$ cat src/rtl/immgen_stage.sv
// immgen_stage: decodes the immediate of an RV32/RV64 instruction and
// queues it with its format tag and raw word in a small in-order FIFO.
// Parameters: XLEN (32 or 64), DEPTH (2 or 4).
// Optional macro IMMGEN_CSR_ZIMM_EN: decode the SYSTEM opcode (CSR
// immediate Z format and register-form CSR I immediates).
module immgen_stage #(
  parameter int XLEN  = 32,
  parameter int DEPTH = 2
) (
  input  logic            clk,
  input  logic            rst,
  input  logic            flush_i,
  input  logic            in_valid_i,
  output logic            in_ready_o,
  input  logic [31:0]     in_inst_i,
  output logic            out_valid_o,
  input  logic            out_ready_i,
  output logic [XLEN-1:0] out_imm_o,
  output logic [2:0]      out_fmt_o,
  output logic [31:0]     out_inst_o
);

  localparam int PW = (DEPTH == 4) ? 2 : 1;
  localparam int CW = PW + 1;
  localparam logic [CW-1:0] DEPTH_C = CW'(DEPTH);

  typedef enum logic [2:0] {
    FMT_NONE = 3'd0,
    FMT_I    = 3'd1,
    FMT_S    = 3'd2,
    FMT_B    = 3'd3,
    FMT_U    = 3'd4,
    FMT_J    = 3'd5,
    FMT_Z    = 3'd6
  } fmt_e;

  generate
    if (!(XLEN == 32 || XLEN == 64)) begin : g_bad_xlen
      $error("immgen_stage: XLEN must be 32 or 64");
    end
    if (!(DEPTH == 2 || DEPTH == 4)) begin : g_bad_depth
      $error("immgen_stage: DEPTH must be 2 or 4");
    end
  endgenerate

  // Sign-extend a 32-bit immediate to the datapath width.
  function automatic logic [XLEN-1:0] sext32(input logic [31:0] v);
    logic signed [31:0] s;
    s = signed'(v);
    return XLEN'(s);
  endfunction

  logic [31:0]     dec_raw;
  logic [2:0]      dec_fmt;
  logic [XLEN-1:0] dec_imm;
  logic            i31;

  assign i31 = in_inst_i[31];

  // Combinational immediate decode of the incoming instruction.
  always_comb begin
    dec_raw = '0;
    dec_fmt = FMT_NONE;
    case (in_inst_i[6:0])
      7'b1100111, 7'b0000011, 7'b0010011: begin
        dec_fmt = FMT_I;
        dec_raw = {{20{i31}}, in_inst_i[31:20]};
      end
      7'b0011011: begin
        if (XLEN == 64) begin
          dec_fmt = FMT_I;
          dec_raw = {{20{i31}}, in_inst_i[31:20]};
        end
      end
      7'b0100011: begin
        dec_fmt = FMT_S;
        dec_raw = {{20{i31}}, in_inst_i[31:25], in_inst_i[11:7]};
      end
      7'b1100011: begin
        dec_fmt = FMT_B;
        dec_raw = {{19{i31}}, i31, in_inst_i[7], in_inst_i[30:25],
                   in_inst_i[11:8], 1'b0};
      end
      7'b0110111, 7'b0010111: begin
        dec_fmt = FMT_U;
        dec_raw = {in_inst_i[31:12], 12'b0};
      end
      7'b1101111: begin
        dec_fmt = FMT_J;
        dec_raw = {{11{i31}}, i31, in_inst_i[19:12], in_inst_i[20],
                   in_inst_i[30:21], 1'b0};
      end
`ifdef IMMGEN_CSR_ZIMM_EN
      7'b1110011: begin
        case (in_inst_i[14:12])
          3'b101, 3'b110, 3'b111: begin
            dec_fmt = FMT_Z;
            dec_raw = {27'b0, in_inst_i[19:15]};
          end
          3'b001, 3'b010, 3'b011: begin
            dec_fmt = FMT_I;
            dec_raw = {{20{i31}}, in_inst_i[31:20]};
          end
          default: begin
            dec_fmt = FMT_NONE;
            dec_raw = '0;
          end
        endcase
      end
`endif
      default: begin
        dec_fmt = FMT_NONE;
        dec_raw = '0;
      end
    endcase
    dec_imm = sext32(dec_raw);
  end

`ifndef IMMGEN_CSR_ZIMM_EN
  // funct3 only matters for the CSR decode.
  logic unused_funct3;
  assign unused_funct3 = ^in_inst_i[14:12];
`endif

  logic [XLEN-1:0] imm_mem_q  [DEPTH];
  logic [2:0]      fmt_mem_q  [DEPTH];
  logic [31:0]     inst_mem_q [DEPTH];

  logic [PW-1:0] wr_ptr_q, wr_ptr_d;
  logic [PW-1:0] rd_ptr_q, rd_ptr_d;
  logic [CW-1:0] count_q, count_d;
  logic          push, pop;

  assign in_ready_o  = (count_q < DEPTH_C);
  assign out_valid_o = (count_q != '0);
  assign push        = in_valid_i & in_ready_o;
  assign pop         = out_valid_o & out_ready_i;

  // Next-state for pointers and occupancy; flush wins over push/pop.
  always_comb begin
    wr_ptr_d = wr_ptr_q;
    rd_ptr_d = rd_ptr_q;
    count_d  = count_q;
    if (flush_i) begin
      wr_ptr_d = '0;
      rd_ptr_d = '0;
      count_d  = '0;
    end else begin
      if (push) wr_ptr_d = wr_ptr_q + PW'(1);
      if (pop)  rd_ptr_d = rd_ptr_q + PW'(1);
      case ({push, pop})
        2'b10:   count_d = count_q + CW'(1);
        2'b01:   count_d = count_q - CW'(1);
        default: count_d = count_q;
      endcase
    end
  end

  // Control state register with asynchronous reset.
  always_ff @(posedge clk or posedge rst) begin
    if (rst) begin
      wr_ptr_q <= '0;
      rd_ptr_q <= '0;
      count_q  <= '0;
    end else begin
      wr_ptr_q <= wr_ptr_d;
      rd_ptr_q <= rd_ptr_d;
      count_q  <= count_d;
    end
  end

  // Entry payload storage; written on an accepted, non-flushed push.
  always_ff @(posedge clk) begin
    if (push && !flush_i) begin
      imm_mem_q[wr_ptr_q]  <= dec_imm;
      fmt_mem_q[wr_ptr_q]  <= dec_fmt;
      inst_mem_q[wr_ptr_q] <= in_inst_i;
    end
  end

  // Head entry drives the outputs; an empty buffer reads as zero.
  always_comb begin
    out_imm_o  = '0;
    out_fmt_o  = FMT_NONE;
    out_inst_o = '0;
    if (out_valid_o) begin
      out_imm_o  = imm_mem_q[rd_ptr_q];
      out_fmt_o  = fmt_mem_q[rd_ptr_q];
      out_inst_o = inst_mem_q[rd_ptr_q];
    end
  end

endmodule

$ cat config.mk
export PLATFORM = ihp-sg13g2
export DESIGN_NAME = immgen_stage
export DESIGN_NICKNAME = d
export VERILOG_FILES = /design/src/rtl/immgen_stage.sv
export SDC_FILE = /design/constraint.sdc
export NUM_CORES = 1
export LEC_CHECK = 0
export BUFFER_PORTS_ARGS = -buffer_cell sg13g2_buf_4
export CORE_MARGIN = 35
export CORE_UTILIZATION = 55
export CTS_BUF_LIST = sg13g2_buf_8
export DETAILED_ROUTE_END_ITERATION = 10
export GPL_TIMING_DRIVEN = 0
export PLACE_DENSITY = 0.78
export SLEW_MARGIN = 5
export SYNTH_ARGS = -nofsm -noshare
export SYNTH_HDL_FRONTEND = slang
export SYNTH_SLANG_ARGS = --single-unit
$ cat constraint.sdc
create_clock -name clk -period 2.2 [get_ports clk]
set_input_delay 0.44 -clock clk [delete_from_list [all_inputs] [get_ports clk]]
set_output_delay 0.44 -clock clk [all_outputs]
set_load 0.005 [all_outputs]
Yosys cells after proc, flatten, opt, wreduce, memory -nomap -nowiden
Memories as Yosys holds them, arrays and structs flattened.
Index checks and enable logic that the tools add are counted.
{"block": "classes", "n_addsub": 4, "n_lt_le_gt_ge": 1, "n_eq_ne": 10, "muxes": 13, "n_bitwise": 2, "n_reduce_logical": 8}
{"operator": "$pmux 32 s5", "count": 1}
{"operator": "$mux 32", "count": 2}
{"operator": "$eq 7x7->1 const B", "count": 3}
{"operator": "$pmux 3 s5", "count": 1}
{"operator": "$eq 7x5->1 const B", "count": 2}
{"operator": "$eq 7x6->1 const B", "count": 2}
{"operator": "$eq 7x2->1 const B", "count": 1}
{"operator": "$mux 1", "count": 6}
{"operator": "$reduce_bool 2->1", "count": 3}
{"operator": "$pmux 2 s2", "count": 1}
{"operator": "$mux 3", "count": 1}
{"operator": "$reduce_bool 3->1", "count": 1}
{"operator": "$reduce_or 3->1", "count": 1}
{"operator": "$add 1x1->1 const B", "count": 2}
{"operator": "$add 2x1->2 const B", "count": 1}
{"operator": "$and 1x1->1", "count": 2}
{"operator": "$eq 2x1->1 const B", "count": 1}
{"operator": "$eq 2x2->1 const B", "count": 1}
{"operator": "$lt 2x2->1 const B", "count": 1}
{"operator": "$mux 2", "count": 1}
{"operator": "$reduce_or 2->1", "count": 1}
{"operator": "$sub 2x1->2 const B", "count": 1}
{"operator": "$logic_and 1x1->1", "count": 1}
{"operator": "$logic_not 1->1", "count": 1}
{"block": "totals", "regBits": 4, "ramBits": 134, "inputBits": 37, "elab_cells": 44, "memories": 3}
{"name": "imm_mem_q", "words": 2, "word_bits": 32, "rd": 1, "rd_ports_with_merged_regs": 0, "wr": 1, "line_no": "125", "source": "logic [XLEN-1:0] imm_mem_q [DEPTH];"}
{"name": "inst_mem_q", "words": 2, "word_bits": 32, "rd": 1, "rd_ports_with_merged_regs": 0, "wr": 1, "line_no": "127", "source": "logic [31:0] inst_mem_q [DEPTH];"}
{"name": "fmt_mem_q", "words": 2, "word_bits": 3, "rd": 1, "rd_ports_with_merged_regs": 0, "wr": 1, "line_no": "126", "source": "logic [2:0] fmt_mem_q [DEPTH];"}

Logic depth before layout (Yosys ltp)
Gate-level depths: netlist of the first run.
{"block": "logic_depth", "ltp_word": 5, "depth_mapped": 8, "mapped_depth_nobuf": 5}

Worst setup path after synthesis of the first run
No wires, ideal clock.
{"block": "synth_timing", "path_type": "in2reg", "startpoint": "input port in_inst_i[3]", "endpoint": "memory imm_mem_q[1][12]", "setup_ps": 127, "t_arrival_ps": 1240, "required_time_ps": 2073, "path_slack_ps": 833, "path_stages": 7, "path_buffers": 3, "cell_sequence": "nand3b_1 -> buf_4 -> nor4_2 -> a21oi_2 -> buf_8 -> buf_16 -> o21ai_1"}
{"block": "synth_via", "elab_chain_cells": 3, "word_cells_on_any_way": 11}
{"element": "from (decl)", "line_no": "15", "source": "input logic [31:0] in_inst_i,"}
{"element": "$eq 7x7->1, or another cell as far along", "line_no": "64", "source": "case (in_inst_i[6:0])"}
{"element": "$reduce_or 3->1 or $reduce_or 2->1 (tied branches)", "line_no": "64"}
{"element": "$pmux 32 s5 *", "line_no": "64"}
{"element": "to (decl)", "line_no": "125"}
Mark *: on every way between the ends. The rest lies on a longest branch, timed or not.

Worst setup path in the final report of the first run
{"block": "layout_timing", "startpoint": "register count_q[1]", "endpoint": "output port out_inst_o[27]"}
{"block": "layout_via", "elab_chain_cells": 2}
{"element": "from (decl)", "line_no": "131", "source": "logic [CW-1:0] count_q, count_d;"}
{"element": "from (signal assigned)", "line_no": "168", "source": "count_q <= count_d;"}
{"element": "$reduce_bool 2->1", "line_no": "135", "source": "assign out_valid_o = (count_q != '0);"}
{"element": "$mux 32", "line_no": "186", "source": "if (out_valid_o) begin"}
{"element": "to (decl)", "line_no": "20", "source": "output logic [31:0] out_inst_o"}
Every way passes these cells.

==> results of run 1 <==
[cell usage in the layout (no fill, tap or decap), drive strengths merged]
master,Yosys,routed
buf,64,263
nand2,146,146
dfrbpq,138,138
tiehi,1,134
a21oi,97,97
o21ai,71,71
nand2b,69,69
nand3,45,45
inv,34,44
mux2,32,32
nor2,19,19
nor3,11,11
a22oi,7,7
nor2b,5,5
a21o,5,5
and2,3,3
nor4,3,3
nand3b,2,2
xor2,1,1
xnor2,1,1
and4,1,1
and3,1,1
or2,1,1
[cell type report]
cell class	instances	area, µm²
Fill cell	970	5701
Inverter	34	185.1
Sequential cell	138	6760
Clock buffer	49	1156
Buffer	64	673.1
Multi-Input combinational cell	520	4817
Timing Repair Buffer	150	1829
Clock inverter	10	54.43
Tie cell	134	972.5
[synthesized netlist by cell type]
cell type  count
a21o_1         5
a21oi_1       96
a21oi_2        1
a22oi_1        7
and2_1         3
and3_1         1
and4_1         1
buf_1         30
buf_16         1
buf_2         21
buf_4          7
buf_8          5
dfrbpq_1     138
inv_1         34
mux2_1        30
mux2_2         2
nand2_1      146
nand2b_1      69
nand3_1       45
nand3b_1       2
nor2_1        18
nor2_2         1
nor2b_1        5
nor3_1        10
nor3_2         1
nor4_1         2
nor4_2         1
o21ai_1       71
or2_1          1
tiehi          1
xnor2_1        1
xor2_1         1
[how the worst max path moves through the flow]
stage	from	slack [ns]	cells after the start	endpoint
after floorplan	in_inst_i[3]	0.83	7	imm_mem_q[1][12]
after global placement	count_q[1]	0.49	6	out_inst_o[27]
after detailed placement	count_q[1]	0.24	8	out_inst_o[27]
after CTS	count_q[1]	0.03	8	out_inst_o[27]
after global routing	count_q[1]	0.007	8	out_inst_o[27]
final	count_q[1]	0.12	8	out_inst_o[27]
[flip-flops by register name, indices dropped and copies added, names as in the netlist]
register and flops:
wr_ptr_q 1, count_q 2, fmt_mem_q 6, inst_mem_q 64, imm_mem_q 64, rd_ptr_q 1
[per-stage QoR]
step           area [µm²]  setup WS, ns  power (W)  hold slack, ns  utilization (%)
6_report            16450        0.1235   0.007334          0.2836            74.26
5_1_grt             16450      0.007361   0.007560          0.2893            74.26
4_1_cts             16430       0.03183   0.007322          0.2827            74.18
3_5_place_dp        15210        0.2368   0.004863          0.2758            68.67
3_3_place_gp        14850        0.4850   0.004795          0.2717            67.03
2_1_floorplan       13390        0.8330   0.004505          0.2626                -
[tightest hold or removal path: stages (launching register included)]
cell	delay [ns]
dfrbpq_1	0.17
nand2_1	0.04
o21ai_1	0.04
[power by group]
| group | total [W] | internal, W | switching [W] |
|---|---|---|---|
| Clock | 0.00248 | 0.00164 | 0.000840 |
| Combinational | 0.000779 | 0.000377 | 0.000402 |
| Sequential | 0.00408 | 0.00394 | 0.000139 |
| Total | 0.00733 | 0.00595 | 0.00138 |
[per-layer routing]
metal,part of all wire (%),vias to the layer above
Metal5,0.12,-
Metal1,-,3160
Metal2,50,2831
Metal3,45,227
Metal4,4.6,4
[timing repair]
item,in CTS,in global routing
setup endpoints to repair,24,20
pin swaps,0,0
resized for setup,5,6
[logic make-up after synthesis]
kind of cell    Yosys count  synth area share [%]
other cells               1               0.05840
mux                      32                 4.701
simple gates            306                 20.28
compound gates          180                 13.43
flops                   138                 54.40
xor+xnor                  2                0.2336
buf+inv                  98                 6.905
==> results.py, run 1 <==
metrics = {
    "run_status": {
        "status": "finished, violations left",
        "violations": "fanout limit",
    },
    "global_routing": {
        "antenna_found_initial": 0,
        "grt-ovfl-total": 0,
        "use_metal2_pct": 21.46,
        "grt_start_max_net_pins": 17,
        "grt_pass1_wl_um": 48010,
        "grt_busiest_layer": "Metal2",
        "grt_usage_pct": 8.914,
        "first_global_vias": 6463,
        "metal3_usage_pct": 14.65,
        "use_metal4_pct": 0.2504,
    },
    "sta": {
        "finalCritPeriodShare_pct": 94.39,
        "drv_fanout": 1,
        "clock-skew-final_ns": 0.007073,
        "maxSlewViolCount": 0,
        "rsz0062_at_grt": "false",
        "setup-tns-final_ns": 0,
        "hold_viol": 0,
        "setup_viol": 0,
        "period_minus_slack_ns": 2.077,
        "worst_pin_slew_ns": 0.5167,
        "slew_headroom_pct": 79.39,
        "fmax_mhz": 481.6,
    },
    "critical_path": {
        "cp.required_ns": 1.76,
        "r2r_cells": 10,
        "crit_slowest_cell": "buf_1",
        "crit_path_max_incr_delay_ns": 0.22,
        "path_max_fanout": 8,
        "crit_path_end_kind": "output port",
        "reg2reg_from": "count_q[1]",
        "path_delay_family": "buffers and inverters",
        "start_kind": "register",
        "path_cells": "buf_2 > nor2_2 > buf_1 > buf_1 > buf_1 > buf_2 > a21oi_1 > buf_4",
        "r2r_end": "imm_mem_q[1][16]",
        "r2r_slack_ns": 0.65,
        "cp.arrival_ns": 1.64,
        "crit_buf_inv": 6,
        "crit_path_frequent_cell": "buf_1",
        "worst-setup-path-type": "reg2out",
    },
    "routing": {
        "vias": 6222,
        "wl_um": 32670,
        "drtAntennaViolNets": 0,
        "dr_wl_metal3_um": 14840,
        "routedWlPerCell_um": 29.73,
        "via_per_inst": 5.662,
        "dr.pass1.iters": 5,
        "drcViolationCount": 0,
        "routed-wl-metal4_um": 1497,
        "drtIter0Drc": 357,
        "wirelength_metal2_um": 16300,
    },
    "flow_run": {
        "cap_viol_max_count": 0,
    },
    "placement": {
        "post-dp-hpwl_um": 26110,
        "dp_cells": 1040,
        "port_buffers": 100,
        "place_congestion": 0.5154,
    },
    "worst_hold_path": {
        "hold_start": "inst_mem_q[0][2]",
        "hold_end": "inst_mem_q[0][2]",
        "min_path_type": "reg2reg",
        "min_path_cells": 2,
    },
    "logic_synthesis": {
        "synth_warnings": 1,
        "synth.top_cell.area_share_pct": 54.40,
        "ys_seq_area_share_pct": 54.40,
        "netlist_area_mm2": 0.01243,
        "synthCells": 757,
        "netlist_top_cells_area": "dfrbpq_1, nand2_1, a21oi_1, o21ai_1, nand2b_1",
        "ys_seq_elements": 138,
        "synth_top_area_cell": "dfrbpq_1",
        "syn_area_per_cell_um2": 16.42,
        "synth.distinct_cells": 32,
    },
    "die": {
        "core_mm2": 0.02215,
        "initial_core_util_pct": 56.12,
        "tap_cells": 0,
        "dieArea_mm2": 0.04854,
        "die_x_um": 220.3,
        "pin_count": 106,
        "die_h_um": 220.3,
        "rows": 39,
    },
    "clock_tree": {
        "clk_latency_ns": 0.30,
        "cts_tree": "done",
        "cts_buffer_depth": 3,
        "postCtsSetupRepairBufs": 0,
        "cts_root_buffer": "buf_8",
        "numCtsBuffers": 49,
        "cts.sinks": 138,
        "clkTransAtPathRegs_ns": 0.03,
        "ctsHoldBuffers": 0,
        "htreeDepth": 5,
    },
    "finish": {
        "layout-drive-gt1-share_pct": 18.20,
        "area_growth_pct": 32.34,
        "num_antenna_cells": 0,
        "finalNonFillerCells": 1099,
        "final_nets": 1128,
    },
    "power_and_ir_drop": {
        "peakVddDrop_mv": 14.41,
        "power_density_mw_per_mm2": 445.9,
        "power.leakage_nw": 480.9,
    },
}
No activity file was read; power rests on OpenSTA's default activity.
==> run 2, diff against run 1 <==
--- a/config.mk
+++ b/config.mk
@@ -11,7 +11,9 @@
 export CTS_BUF_LIST = sg13g2_buf_8
 export DETAILED_ROUTE_END_ITERATION = 10
 export GPL_TIMING_DRIVEN = 0
+export MAX_ROUTING_LAYER = Metal4
 export PLACE_DENSITY = 0.78
+export SKIP_CTS_REPAIR_TIMING = 1
 export SLEW_MARGIN = 5
 export SYNTH_ARGS = -nofsm -noshare
 export SYNTH_HDL_FRONTEND = slang
==> run 2 against run 1 <==
Compared with the run above:
- core utilization unchanged
- clock-buffer cell count unchanged
- critical path type unchanged
- clock skew increased by 0.00073 ns
- sequential share of layout area unchanged
- worst setup slack got worse by 0.016 ns
- first-iteration DRC count increased by 8.7%
- die area unchanged
- design area unchanged
- sequential power about the same
- total power about the same
- sequential cell count unchanged
- critical endpoint unchanged
- worst hold slack about the same
- the run still ends with fanout limit unresolved
- largest cell class unchanged
==> results.py, run 2 (same netlist as run 1, synthesis figures left out) <==
metrics = {
    "sta": {
        "rsz0062_at_grt": "false",
        "fmax_mhz": 478.0,
        "clock-skew-final_ns": 0.007805,
        "period_minus_slack_ns": 2.092,
        "worst_pin_slew_ns": 0.5132,
        "slew_headroom_pct": 79.53,
        "setup_viol": 0,
        "worst_slack_ns": 0.1079,
        "drv_fanout": 1,
        "finalCritPeriodShare_pct": 95.10,
        "fin_hold_ws_ns": 0.2833,
        "hold_viol": 0,
        "maxSlewViolCount": 0,
    },
    "clock_tree": {
        "cts_root_buffer": "buf_8",
        "clkTransAtPathRegs_ns": 0.02,
        "cts.sinks": 138,
        "cts_tree": "done",
        "cts_buffer_depth": 3,
        "htreeDepth": 5,
        "numCtsBuffers": 49,
        "clk_latency_ns": 0.31,
    },
    "global_routing": {
        "grt_pass1_wl_um": 48150,
        "grt_start_max_net_pins": 17,
        "grt-ovfl-total": 0,
        "grt_usage_pct": 12.34,
        "first_global_vias": 6504,
        "antenna_found_initial": 0,
    },
    "die": {
        "rows": 39,
        "initial_core_util_pct": 56.12,
        "tap_cells": 0,
        "core_mm2": 0.02215,
        "die_h_um": 220.3,
        "die_x_um": 220.3,
        "pin_count": 106,
        "dieArea_mm2": 0.04854,
    },
    "placement": {
        "place_congestion": 0.6410,
        "port_buffers": 100,
        "post-dp-hpwl_um": 26110,
        "dp_slack_ns": 0.2368,
    },
    "run_status": {
        "violations": "fanout limit",
        "status": "finished, violations left",
    },
    "flow_run": {
        "cap_viol_max_count": 0,
    },
    "worst_hold_path": {
        "hold_start": "inst_mem_q[0][26]",
        "min_path_type": "reg2reg",
        "min_path_cells": 2,
        "hold_end": "inst_mem_q[0][26]",
    },
    "routing": {
        "wl_um": 32720,
        "wirelength_metal2_um": 16350,
        "routedWlPerCell_um": 29.78,
        "drtIter0Drc": 388,
        "vias": 6251,
        "drtAntennaViolNets": 0,
        "via_per_inst": 5.688,
        "drcViolationCount": 0,
        "dr_wl_metal3_um": 14900,
        "routed-wl-metal4_um": 1476,
        "dr.pass1.iters": 5,
    },
    "power_and_ir_drop": {
        "power_density_mw_per_mm2": 445.8,
        "peakVddDrop_mv": 14.41,
        "clkPwrFrac_pct": 33.8,
        "power.internal_w": 0.005953,
        "power.leakage_nw": 480.9,
        "p_sw_share_pct": 18.81,
        "combPwrFrac_pct": 10.6,
        "power.switching_w": 0.001379,
        "pwr-share-seq_pct": 55.6,
    },
    "finish": {
        "final_nets": 1128,
        "fin_util_pct": 74.26,
        "area_growth_pct": 32.34,
        "final_common_cell": "nand2_1",
        "num_antenna_cells": 0,
        "biggestRegsByFlops": "imm_mem_q (64), inst_mem_q (64), fmt_mem_q (6)",
        "mostFrequentLayoutCells": "nand2_1, dfrbpq_1, tiehi",
        "layout-drive-gt1-share_pct": 18.20,
    },
    "critical_path": {
        "r2r_end": "imm_mem_q[1][10]",
        "r2r_slack_ns": 0.65,
        "cp.required_ns": 1.76,
        "worst-setup-path-type": "reg2out",
        "reg2reg_from": "count_q[1]",
        "start_kind": "register",
        "crit_path_end_kind": "output port",
        "cp.arrival_ns": 1.65,
        "path_max_fanout": 8,
        "r2r_cells": 10,
    },
}
## run 2: cell counts in the layout (fill, tap and decap cells not counted)
No cell type changed its count.
## run 2: how the worst max path moves through the flow
stage	cells past startpoint	startpoint	endpoint	slack [ns]
after floorplan	7	in_inst_i[3]	imm_mem_q[1][12]	0.83
after global placement	6	count_q[1]	out_inst_o[27]	0.49
after detailed placement	8	count_q[1]	out_inst_o[27]	0.24
after CTS	9	rd_ptr_q	out_fmt_o[1]	-0.10
after global routing	8	count_q[1]	out_inst_o[27]	0.003
final	8	count_q[1]	out_inst_o[27]	0.11
## run 2: per-layer routing
layer / vias to the layer above / GRT usage, % / share of wire [%]
Metal2: 2865 / 21.48 / 50
Metal1: 3162 / - / -
Metal5: - / - / 0
Metal3: 224 / 14.72 / 46
Metal4: 0 / 0.1878 / 4.5
## run 2: cell type report
| class | instances | area, µm² |
|---|---|---|
| clock buffer | 49 | 1156 |
| sequential | 138 | 6760 |
| multi-input combinational | 520 | 4817 |
| buffer | 64 | 673.1 |
| inverter | 34 | 185.1 |
| fill | 970 | 5701 |
| clock inverter | 10 | 54.43 |
| timing repair buffer | 150 | 1829 |
| tie | 134 | 972.5 |
## run 2: worst max-delay path, cell delays in order, from the launching register on
cell      delay [ns]
dfrbpq_1        0.17
buf_2           0.10
nor2_2          0.15
buf_1           0.14
buf_1           0.22
buf_1           0.20
buf_2           0.19
a21oi_1         0.08
buf_4           0.10
## run 2: power by group through the flow
stage | combinational (W) | sequential (W) | clock (W)
after floorplan | 0.000454 | 0.00405 | 0
after global placement | 0.000714 | 0.00408 | 0
after detailed placement | 0.000766 | 0.00410 | 0
after CTS | 0.000772 | 0.00407 | 0.00248
after global routing | 0.000861 | 0.00410 | 0.00260
final | 0.000780 | 0.00408 | 0.00248
## run 2: through the flow
step	instances	cell area, µm²	TNS [ns]	power [W]
after global routing	1099	16450	0	0.007561
after floorplan	890	13390	0	0.004505
after detailed placement	1040	15210	0	0.004863
final	1099	16450	0	0.007333
after global placement	990	14850	0	0.004795
after CTS	1099	16420	-1.530	0.007321
==> run 3, diff against run 2 <==
--- a/config.mk
+++ b/config.mk
@@ -6,13 +6,13 @@
 export NUM_CORES = 1
 export LEC_CHECK = 0
 export BUFFER_PORTS_ARGS = -buffer_cell sg13g2_buf_4
-export CORE_MARGIN = 35
 export CORE_UTILIZATION = 55
 export CTS_BUF_LIST = sg13g2_buf_8
 export DETAILED_ROUTE_END_ITERATION = 10
 export GPL_TIMING_DRIVEN = 0
 export MAX_ROUTING_LAYER = Metal4
 export PLACE_DENSITY = 0.78
+export RECOVER_POWER = 25
 export SKIP_CTS_REPAIR_TIMING = 1
 export SLEW_MARGIN = 5
 export SYNTH_ARGS = -nofsm -noshare
==> constraint.sdc (replaced) <==
create_clock -name clk -period 2.6 [get_ports clk]
set_input_delay 0.52 -clock clk [delete_from_list [all_inputs] [get_ports clk]]
set_output_delay 0.52 -clock clk [all_outputs]
set_load 0.005 [all_outputs]
==> run 3 against run 2 <==
Compared with the run above:
- the flow still finishes with violations (fanout limit)
- clock power shrank 16%
- first-iteration DRC count shrank 7.7%
- non-clock buffer count is the same
- worst setup slack gained 0.093 ns
==> results.py, run 3 (same netlist as run 1, synthesis figures left out) <==
metrics = {
    "placement": {
        "port_buffers": 100,
        "place_congestion": 0.6105,
        "post-dp-hpwl_um": 23650,
    },
    "clock_tree": {
        "htreeDepth": 5,
        "numCtsBuffers": 49,
        "cts_buffer_depth": 3,
        "cts_tree": "done",
        "cts_root_buffer": "buf_8",
        "cts.sinks": 138,
        "clkTransAtPathRegs_ns": 0.02,
        "clk_latency_ns": 0.30,
    },
    "finish": {
        "num_antenna_cells": 0,
        "biggestRegsByFlops": "imm_mem_q (64), inst_mem_q (64), fmt_mem_q (6)",
        "final_common_cell": "nand2_1",
        "mostFrequentLayoutCells": "nand2_1, dfrbpq_1, tiehi",
        "layout-drive-gt1-share_pct": 15.56,
        "area_growth_pct": 31.62,
        "fin_util_pct": 74.10,
        "final_nets": 1128,
    },
    "die": {
        "rows": 39,
        "initial_core_util_pct": 56.30,
        "pin_count": 106,
        "die_h_um": 185.3,
        "core_mm2": 0.02208,
        "die_x_um": 185.3,
        "tap_cells": 0,
        "dieArea_mm2": 0.03435,
    },
    "global_routing": {
        "antenna_found_initial": 0,
        "grt_usage_pct": 16.35,
        "grt-ovfl-total": 0,
        "grt_pass1_wl_um": 44960,
        "grt_start_max_net_pins": 17,
        "first_global_vias": 6267,
    },
    "sta": {
        "finalCritPeriodShare_pct": 92.29,
        "clock-skew-final_ns": 0.007521,
        "drv_fanout": 1,
        "worst_pin_slew_ns": 0.4622,
        "fmax_mhz": 416.8,
        "period_minus_slack_ns": 2.400,
        "setup_viol": 0,
        "hold_viol": 0,
        "maxSlewViolCount": 0,
        "setup-tns-final_ns": 0,
        "slew_headroom_pct": 81.57,
        "rsz0062_at_grt": "false",
    },
    "critical_path": {
        "worst-setup-path-type": "reg2out",
        "r2r_cells": 7,
        "crit_path_end_kind": "output port",
        "cp.arrival_ns": 1.88,
        "crit_start": "rd_ptr_q",
        "r2r_end": "inst_mem_q[0][6]",
        "start_kind": "register",
        "r2r_slack_ns": 0.93,
        "reg2reg_from": "count_q[1]",
        "cp.required_ns": 2.08,
        "path_max_fanout": 8,
    },
    "routing": {
        "drtAntennaViolNets": 0,
        "vias": 6170,
        "via_per_inst": 5.614,
        "routedWlPerCell_um": 27.35,
        "wl_um": 30050,
        "drcViolationCount": 0,
        "drtIter0Drc": 358,
        "dr.pass1.iters": 5,
    },
    "power_and_ir_drop": {
        "power.leakage_nw": 467.1,
        "peakVddDrop_mv": 5.973,
        "power_density_mw_per_mm2": 377.2,
        "power_w": 0.006171,
    },
    "worst_hold_path": {
        "hold_end": "inst_mem_q[1][25]",
        "min_path_type": "reg2reg",
        "hold_start": "inst_mem_q[1][25]",
        "min_path_cells": 2,
    },
    "flow_run": {
        "cap_viol_max_count": 0,
    },
    "run_status": {
        "status": "finished, violations left",
        "violations": "fanout limit",
    },
}
==> run 3: metal layers <==
metal   wire length [µm]  GRT usage [%]  up-vias
Metal5                 0              -        -
Metal4              1319        0.06548        0
Metal3             13680          19.15      206
Metal2             15050          29.03     2792
Metal1                 -              -     3172
==> run 3: worst max-delay path by stage <==
| stage | to | slack, ns | depth (start not counted) |
|---|---|---|---|
| 4_1_cts | out_imm_o[30] | 0.20 | 9 |
| 6_report | out_imm_o[27] | 0.20 | 9 |
| 5_1_grt | out_imm_o[30] | 0.05 | 9 |
| 3_3_place_gp | out_inst_o[26] | 0.83 | 6 |
| 2_1_floorplan | imm_mem_q[1][12] | 1.15 | 7 |
| 3_5_place_dp | out_imm_o[29] | 0.53 | 9 |
==> run 3: metrics by stage <==
step | hold slack (ns) | instances | setup WS, ns | area, µm²
5_1_grt | 0.2966 | 1099 | 0.05352 | 16360
3_5_place_dp | 0.2763 | 1040 | 0.5251 | 15210
3_3_place_gp | 0.2720 | 990 | 0.8293 | 14850
4_1_cts | 0.2821 | 1099 | 0.1977 | 16420
2_1_floorplan | 0.2626 | 890 | 1.153 | 13390
6_report | 0.2791 | 1099 | 0.2005 | 16360
==> run 3: worst max-delay path, cell delays in order (launching register included) <==
cell and delay, ns:
dfrbpq_1 0.16, buf_1 0.10, buf_1 0.18, buf_1 0.13
buf_1 0.23, buf_1 0.21, buf_1 0.25, nand2_1 0.09
a21oi_1 0.11, buf_4 0.13
==> run 3: final cells by class <==
type / instances / area [µm²]
clock inverters: 10 / 54.43
multi-input cells: 520 / 4803
clock buffers: 49 / 1156
inverters: 34 / 185.1
plain buffers: 64 / 613.3
repair buffers: 150 / 1814
tie cells: 134 / 972.5
flip-flops and latches: 138 / 6760
fillers: 1039 / 5719
==> run 3: report_power, final <==
part / switching [W] / internal [W]
registers: 0.000115 / 0.00333
logic: 0.000336 / 0.000312
clock network: 0.000690 / 0.00139
total: 0.00114 / 0.00503
